===== config.mk =====
export PLATFORM = asap7
export DESIGN_NAME = uart_tx_fsm_ctrl
export DESIGN_NICKNAME = d
export VERILOG_FILES = /design/src/rtl/uart_tx_fsm_ctrl.sv
export SDC_FILE = /design/constraint.sdc
export NUM_CORES = 1
export LEC_CHECK = 0
export BUFFER_PORTS_ARGS = -buffer_cell BUFx2_ASAP7_75t_R
export CORE_MARGIN = 1
export CORE_UTILIZATION = 40
export CORNER = BC
export DETAILED_ROUTE_END_ITERATION = 7
export PLACE_DENSITY = 0.67
export SYNTH_ARGS = -nofsm -noshare
export SYNTH_HDL_FRONTEND = slang
export SYNTH_SLANG_ARGS = --single-unit

===== constraint.sdc =====
# times in ps, capacitances in fF
create_clock -name CLK -period 130 [get_ports CLK]
set_input_delay 26 -clock CLK [delete_from_list [all_inputs] [get_ports CLK]]
set_output_delay 26 -clock CLK [all_outputs]
set_load 10 [all_outputs]

===== src/rtl/uart_tx_fsm_ctrl.sv =====
// UART transmit sequencer: walks START, DATA, optional PARITY and STOP bit times, one state per CLK.
// Accepts a frame in the same cycle Data_Valid meets IDLE. Requests arriving mid-frame wait, because busy holds the datapath.
module uart_tx_fsm_ctrl #(
    parameter int DATA_WIDTH = 8,
    parameter int STOP_BITS  = 1
) (
    input  logic       CLK,
    input  logic       RST,
    input  logic       Data_Valid,
    input  logic       PAR_EN,
    output logic       ser_load,
    output logic       ser_en,
    output logic [1:0] mux_sel,
    output logic       busy,
    output logic       frame_done
);

    localparam logic [2:0] S_IDLE   = 3'd0;
    localparam logic [2:0] S_START  = 3'd1;
    localparam logic [2:0] S_DATA   = 3'd2;
    localparam logic [2:0] S_PARITY = 3'd3;
    localparam logic [2:0] S_STOP   = 3'd4;

    localparam int              CNT_W     = $clog2(DATA_WIDTH);
    localparam logic [CNT_W-1:0] BIT_LAST  = CNT_W'(DATA_WIDTH - 1);
    localparam logic            STOP_LAST = 1'(STOP_BITS - 1);

    logic [2:0]       state;
    logic [CNT_W-1:0] bit_cnt;
    logic             stop_cnt;
    logic             par_en_q;

    // Gated by RST so a held request cannot strobe the datapath during reset.
    assign ser_load = RST && Data_Valid && (state == S_IDLE);

    always_ff @(posedge CLK or negedge RST) begin
        if (!RST) begin
            state    <= S_IDLE;
            bit_cnt  <= '0;
            stop_cnt <= 1'b0;
            par_en_q <= 1'b0;
        end else begin
            case (state)
                S_IDLE: begin
                    if (ser_load) begin
                        state    <= S_START;
                        par_en_q <= PAR_EN;
                    end
                end
                S_START: begin
                    state   <= S_DATA;
                    bit_cnt <= '0;
                end
                S_DATA: begin
                    if (bit_cnt == BIT_LAST) begin
                        bit_cnt  <= '0;
                        stop_cnt <= 1'b0;
                        state    <= par_en_q ? S_PARITY : S_STOP;
                    end else begin
                        bit_cnt <= bit_cnt + 1'b1;
                    end
                end
                S_PARITY: begin
                    state    <= S_STOP;
                    stop_cnt <= 1'b0;
                end
                S_STOP: begin
                    if (stop_cnt == STOP_LAST) begin
                        state    <= S_IDLE;
                        stop_cnt <= 1'b0;
                    end else begin
                        stop_cnt <= stop_cnt + 1'b1;
                    end
                end
                default: begin
                    state    <= S_IDLE;
                    bit_cnt  <= '0;
                    stop_cnt <= 1'b0;
                end
            endcase
        end
    end

    always_comb begin
        ser_en     = 1'b0;
        mux_sel    = 2'b01;
        busy       = 1'b0;
        frame_done = 1'b0;
        case (state)
            S_START: begin
                mux_sel = 2'b00;
                busy    = 1'b1;
            end
            S_DATA: begin
                ser_en  = 1'b1;
                mux_sel = 2'b10;
                busy    = 1'b1;
            end
            S_PARITY: begin
                mux_sel = 2'b11;
                busy    = 1'b1;
            end
            S_STOP: begin
                busy       = 1'b1;
                frame_done = (stop_cnt == STOP_LAST);
            end
            default: begin
                mux_sel = 2'b01;
            end
        endcase
    end

endmodule


Word level (Yosys, flattened, before mapping)
Cells that the tools add are included.
{"block": "op_classes", "n_addsub": 2, "multipliers": 0, "div_mod_pow": 0, "magnitude_cmp": 0, "eq_ne": 8, "shift": 0, "mux": 14, "bitwise": 2, "n_reduce_logical": 9}
{"operator": "$mux W3", "n": 5}
{"operator": "$pmux W3 S5", "n": 1}
{"operator": "$eq A3 B2 Y1 const B", "n": 2}
{"operator": "$eq A3 B3 Y1 const B", "n": 2}
{"operator": "$ne A2 B2 Y1 const B", "n": 3}
{"operator": "$pmux W2 S3", "n": 1}
{"operator": "$pmux W3 S2", "n": 1}
{"operator": "$mux W1", "n": 5}
{"operator": "$reduce_and A2 Y1", "n": 2}
{"operator": "$reduce_or A4 Y1", "n": 1}
{"operator": "$add A3 B1 Y3 const B", "n": 1}
{"operator": "$eq A3 B1 Y1 const B", "n": 1}
{"operator": "$logic_not A3 Y1", "n": 1}
{"operator": "$pmux W1 S3", "n": 1}
{"operator": "$reduce_and A3 Y1", "n": 1}
{"operator": "$reduce_or A3 Y1", "n": 1}
{"operator": "$logic_and A1 B1 Y1", "n": 2}
{"operator": "$not A1 Y1", "n": 2}
{"operator": "$reduce_or A2 Y1", "n": 1}
{"operator": "$add A1 B1 Y1 const B", "n": 1}
{"block": "word_totals", "reg_bits": 8, "latchBits": 0, "ram_bits": 0, "mem_bits_ro": 0, "inputBits": 4, "output_inout_bits": 6, "wordCells": 39, "memories": 0}

Depth between registers and ports, before layout
Gate-level depths: netlist (run 1).
{"block": "depth", "ltp_word": 4, "ltp_mapped": 6, "mapped_depth_nobuf": 4}

Worst setup path before layout (run 1)
OpenSTA, ideal clock, no wires.
{"block": "synth_path", "kind": "reg-to-output", "start": "register state[0]", "end": "output port busy", "arrival_ps": 133.0, "required_ps": 104.0, "path_slack_ps": -29.0, "path_stages_with_launch": 4, "path_cell_list": "DFFASRHQNx1 > BUFx2 > NAND2x1 > XNOR2x2"}
{"block": "synth_via", "elab_chain_cells": 3}
{"item": "start: declaration", "line": "28", "text": "logic [2:0] state;"}
{"item": "start signal: assignment", "line": "58", "text": "state <= par_en_q ? S_PARITY : S_STOP;"}
{"item": "$eq A3 B3 Y1 (tied with other cells)", "line": "89", "text": "case (state)"}
{"item": "$reduce_or A4 Y1 (no line) (*)"}
{"item": "$mux W1 (*)", "line": "89"}
{"item": "end: declaration", "line": "14", "text": "output logic busy,"}
Mark *: on every way between the ends. The rest lies on a longest branch, timed or not.

Worst setup path after layout (run 1)
{"block": "layout_path", "start": "register state[1]", "end": "output port busy"}
The elaborated chain is that of the path after synthesis.

==> results of run 1 <==
==> worst register-to-register path, stage by stage (launching register included) <==
cell	delay [ps]
DFFASRHQNx1	46
BUFx6f	19
BUFx3	14
BUFx4f	12
NOR2x1	7
AO21x1	15
AO32x1	20
AO32x1	22
==> final cells by class <==
class	instances	area, µm²
flip-flops and latches	7	2.65
repair buffers	29	3.22
inverters	6	0.335
tie cells	7	0.306
well taps	28	0.816
fillers	83	4.21
clock buffers	4	0.292
multi-input cells	31	3.47
==> worst max-delay path by stage <==
stage               depth (start not counted)       end      from  slack [ps]
floorplan                                   6  state[2]  state[1]         -20
global placement                            4      busy  state[1]         -19
detailed placement                          4      busy  state[1]         -21
CTS                                         4      busy  state[1]         -42
global route                                4      busy  state[1]         -47
finish                                      4      busy  state[1]         -43
==> power by group <==
part / internal [µW] / switching (µW)
Sequential: 135 / 29.2
Combinational: 418 / 413
Clock: 40.5 / 31.6
Total: 593 / 474
==> cell usage after synthesis, types with 2 or more instances <==
library cell | number | share of area
AND3x1 | 2 | 0.026
OR3x1 | 2 | 0.026
BUFx6f | 2 | 0.043
AO21x1 | 5 | 0.064
AO32x1 | 2 | 0.034
DFFASRHQNx1 | 7 | 0.39
INVx1 | 5 | 0.032
OAI21x1 | 3 | 0.051
NOR2x1 | 4 | 0.051
NAND2x1 | 2 | 0.026
OA211x2 | 2 | 0.034
==> kinds of logic after synthesis <==
logic type / after synthesis / synth area share
AOI/OAI and AO/OA: 14 / 0.216
xor gates and xnor gates: 2 / 0.0471
DFF: 7 / 0.390
and+or+nand+nor: 15 / 0.227
other: 1 / 0.00642
buffers and inverters: 10 / 0.113
==> through the flow <==
step,instances,cell area [µm²]
floorplan,55,7.20
global placement,99,9.40
detailed placement,99,9.40
CTS,111,10.9
global route,112,11.1
finish,112,11.1
==> repair_timing <==
action | 4_1_cts | 5_1_grt
setup endpoints to repair | 11 | 13
cloned | 1 | 0
gates resized for setup | 22 | 5
setup buffers | 7 | 2
pin swaps | 6 | 1
==> flip-flops by register name, indices dropped and copies added (netlist names) <==
register,cells
bit_cnt,3
par_en_q,1
state,3
==> cell usage in the layout, fill, tap and decap left out, types with 2 or more instances in the layout <==
cell         count
INVx1            4
TIEHIx1          7
NAND2x2          2
BUFx3           13
OAI21x1          3
OA211x2          2
OR3x1            2
BUFx6f          12
BUFx2            7
DFFASRHQNx1      7
AO32x1           2
NOR2x1           4
AO21x1           5
==> metal layers <==
metal | part of all wire | global-route usage | vias up | wire, µm
M1 | - | - | 229 | -
M2 | 0.36 | 0.109 | 342 | 52
M3 | 0.49 | 0.104 | 42 | 71
M4 | 0.10 | 0.0260 | 14 | 15
M5 | 0.041 | 0.0255 | 0 | 6
M6 | 0 | 0 | 0 | 0
M7 | 0 | 0 | - | 0
==> results.cfg, run 1 <==
[outcome]
outcome = finished, violations left
violations = negative setup slack

[power]
p_total_uw = 1070
p_per_area_mw_per_mm2 = 96100
ir_drop_mv = 24.3
power.leakage_uw = 0.00681

[worst_setup_path]
rr_startpoint = state[1]
critPathTopFamily = flip-flops
critical_path.cell_chain = BUFx6f > NAND2x2 > XNOR2x2 > BUFx6f
cp_common_cell = BUFx6f
cpPeakStageDelay_ps = 46
timing.rr.end = bit_cnt[2]
path_buf_inv = 2
worstSetupPathType = flop to primary output
endpoint_kind = primary output
ff2ff_setup_slack_ps = -29
r2r_cells = 7
critical-path-slowest-cell = DFFASRHQNx1
cp_max_fo = 5
crit_required_ps = 104
cp.arrival_ps = 147
start_kind = flop

[timing]
drv_slew = 0
fmax_mhz = 5800
finalSetupTns_ps = -340
period_share = 1.33
worst_slew_pin_slew_ps = 30.7
setup_violations = 13
grt_setup_unrepaired = yes
setup_slack_ps = -42.5
skew_ps = 1.51
finalCriticalPeriod_ps = 173
hold_viol = 0
slew_headroom = 0.904
whs_ps = 4.77

[clock_tree]
ctsHoldBuffers = 0
clk_pin_slew_ps = 12
clockRootBuffer = BUFx2
cts_tree = done
clock_latency_ps = 28
clockBufferDepth = 2
cts_inserted_buffers = 3
h-tree-depth = 1
cts.sinks = 7

[floorplanning]
initial_core_util = 0.445
die_x_um = 6.13
num_rows = 14
top_level_ports = 10
core_um2 = 15.3
die_area_um2 = 37.5
die_h_um = 6.13

[grt]
grt_start_max_net_pins = 9
grt_overflow = 0
grt_first_pass_wirelength_um = 238
grt_util_all_layers = 0.0538
grt_pass1_vias = 542

[synth]
yosysWarnings = 1
synth_cells = 49
synth.avg_cell_area_um2 = 0.139
synthArstFlopShare = 1.00
ys_types = 24
ys_ff_latch = 7
synth_ff_type = DFFASRHQNx1
syn_area_um2 = 6.81
ys_seq_area_frac = 0.390

[route]
firstDrtPassIters = 2
drt.antenna.violating_nets = 0
via_per_inst = 5.60
drt_iter0_drc = 6
drt-total-wl_um = 145
avgRoutedWirePerCell_um = 1.29
via_count = 627
drcViolationCount = 0

[run]
cap_violations = 0

[finish]
fin_util = 0.725
area_growth_pct = 63.0
drive_gt1_frac = 0.548
final_nets = 89
num_antenna_cells = 0

[placed_design]
io_buffer_count = 9
place_ws_ps = -20.6
gp_congestion = 0.488
hpwl_um = 102

[hold_path]
hp-class = input port to async pin
Note: power is estimated with default switching activity, not from simulation.
==> inputs of run 2 (changes only) <==
--- a/config.mk
+++ b/config.mk
@@ -10,7 +10,6 @@
 export CORE_UTILIZATION = 40
 export CORNER = BC
 export DETAILED_ROUTE_END_ITERATION = 7
-export PLACE_DENSITY = 0.67
 export SYNTH_ARGS = -nofsm -noshare
 export SYNTH_HDL_FRONTEND = slang
 export SYNTH_SLANG_ARGS = --single-unit
==> results.cfg, run 2 (synthesis results as in run 1) <==
[worst_setup_path]
critPathLaunch = state[1]
critical_path.cell_chain = BUFx6f > NAND2x2 > XNOR2x2 > BUFx6f
endpoint_kind = primary output
worstSetupPathType = flop to primary output
r2r_cells = 7
cp.arrival_ps = 146
cp_max_fo = 6
rr_startpoint = state[1]
cp_common_cell = BUFx6f
cpPeakStageDelay_ps = 46
start_kind = flop
ff2ff_setup_slack_ps = -28
crit_required_ps = 104
critical-path-slowest-cell = DFFASRHQNx1
timing.rr.end = bit_cnt[2]

[timing]
grt_setup_unrepaired = yes
period_share = 1.33
fmax_mhz = 5800
worst_slew_pin_slew_ps = 32.0
slew_headroom = 0.900
hold_viol = 0
skew_ps = 1.62
drv_slew = 0
finalCriticalPeriod_ps = 172
setup_slack_ps = -42.5
setup_violations = 12

[clock_tree]
cts_tree = done
clk_pin_slew_ps = 12
clockRootBuffer = BUFx2
clock_latency_ps = 27
cts_inserted_buffers = 3
cts.sinks = 7
clockBufferDepth = 2
h-tree-depth = 1

[power]
pwr-share-comb = 0.782
ir_drop_mv = 25.9
p_int_uw = 602
clkPwrFrac = 0.065
swShare = 0.442
p_per_area_mw_per_mm2 = 96600
seqPwrFrac = 0.153
power.leakage_uw = 0.00679
p_sw_uw = 476

[route]
drcViolationCount = 0
drt.antenna.violating_nets = 0
drt_iter0_drc = 3
via_per_inst = 5.11
via_count = 577
avgRoutedWirePerCell_um = 1.23
firstDrtPassIters = 2
drt-total-wl_um = 139

[floorplanning]
core_um2 = 15.3
die_area_um2 = 37.5
initial_core_util = 0.445
die_x_um = 6.13
top_level_ports = 10
die_h_um = 6.13
num_rows = 14

[placed_design]
place_ws_ps = -20.7
dp_cells = 100
io_buffer_count = 9
hpwl_um = 100
gp_congestion = 0.475

[grt]
grt_start_max_net_pins = 8
grt_pass1_vias = 540
grt_util_all_layers = 0.0507
grt_overflow = 0
grt_first_pass_wirelength_um = 233

[finish]
multi_input_area_um2 = 3.53
final_cell_mix = 14 x BUFx3, 11 x BUFx6f, 8 x BUFx2, 7 x DFFASRHQNx1, 7 x TIEHIx1
final_cells = 113
area_growth_pct = 64.0
top_regs = bit_cnt x3, state x3, par_en_q x1
nFillCells = 77
final_nets = 90
regArea_um2 = 2.65
num_antenna_cells = 0
final_common_cell = BUFx3
drive_gt1_frac = 0.565

[hold_path]
hp-class = input port to async pin

[run]
cap_violations = 0

[outcome]
violations = negative setup slack
outcome = finished, violations left
==> run 2: cell count changes in the layout (fill, tap and decap cells not counted), sizes merged <==
cell,before,now
BUF,33,34
==> run 2: power by group through the flow <==
stage / registers, µW / logic (µW) / clock network [µW]
after global placement: 164 / 654 / 0
after CTS: 165 / 797 / 71.2
after global routing: 167 / 871 / 73.5
after detailed placement: 165 / 655 / 0
final: 165 / 843 / 70.5
after floorplan: 170 / 519 / 0
==> run 2: routing by layer <==
layer / GRT usage / share of wire / wire length [µm]
M7: 0 / 0 / 0
M6: 0 / 0 / 0
M5: 0.0133 / 0.022 / 3
M4: 0.0248 / 0.079 / 11
M3: 0.102 / 0.52 / 72
M2: 0.108 / 0.37 / 52
==> run 2: worst max-delay path, delay by kind of cell (launching register included) <==
| kind | cells | cell delay [ps] |
|---|---|---|
| flip-flops | 1 | 46 |
| XOR/XNOR | 1 | 26 |
| buffers and inverters | 2 | 36 |
| AND/OR/NAND/NOR | 1 | 9 |
==> run 2: worst max path at each step <==
| stage | end |
|---|---|
| 6_report | busy |
| 5_1_grt | busy |
| 4_1_cts | busy |
| 3_5_place_dp | busy |
| 3_3_place_gp | ser_en |
| 2_1_floorplan | state[2] |
==> run 2: area by class of cell <==
type / instances / share of cell area
multi-input cells: 31 / 0.316
repair buffers: 30 / 0.290
flip-flops and latches: 7 / 0.238
well taps: 28 / 0.0731
inverters: 6 / 0.0300
tie cells: 7 / 0.0274
clock buffers: 4 / 0.0261
==> run 2: stage by stage <==
stage	setup TNS (ps)	power [µW]	utilization	instance area [µm²]	hold WS, ps
after global placement	-138	818	0.612	9.37	40.8
after detailed placement	-146	820	0.612	9.37	40.9
final	-328	1080	0.730	11.2	6.42
after CTS	-299	1030	0.705	10.8	6.80
after floorplan	-134	689	-	7.20	9.10
after global routing	-377	1110	0.730	11.2	6.50
==> run 2: timing repair <==
item,4_1_cts,5_1_grt
setup buffers,6,2
gates resized for setup,21,3
setup endpoints to repair,12,12
cloned,1,0
hold buffers,0,0
pin swaps,4,2
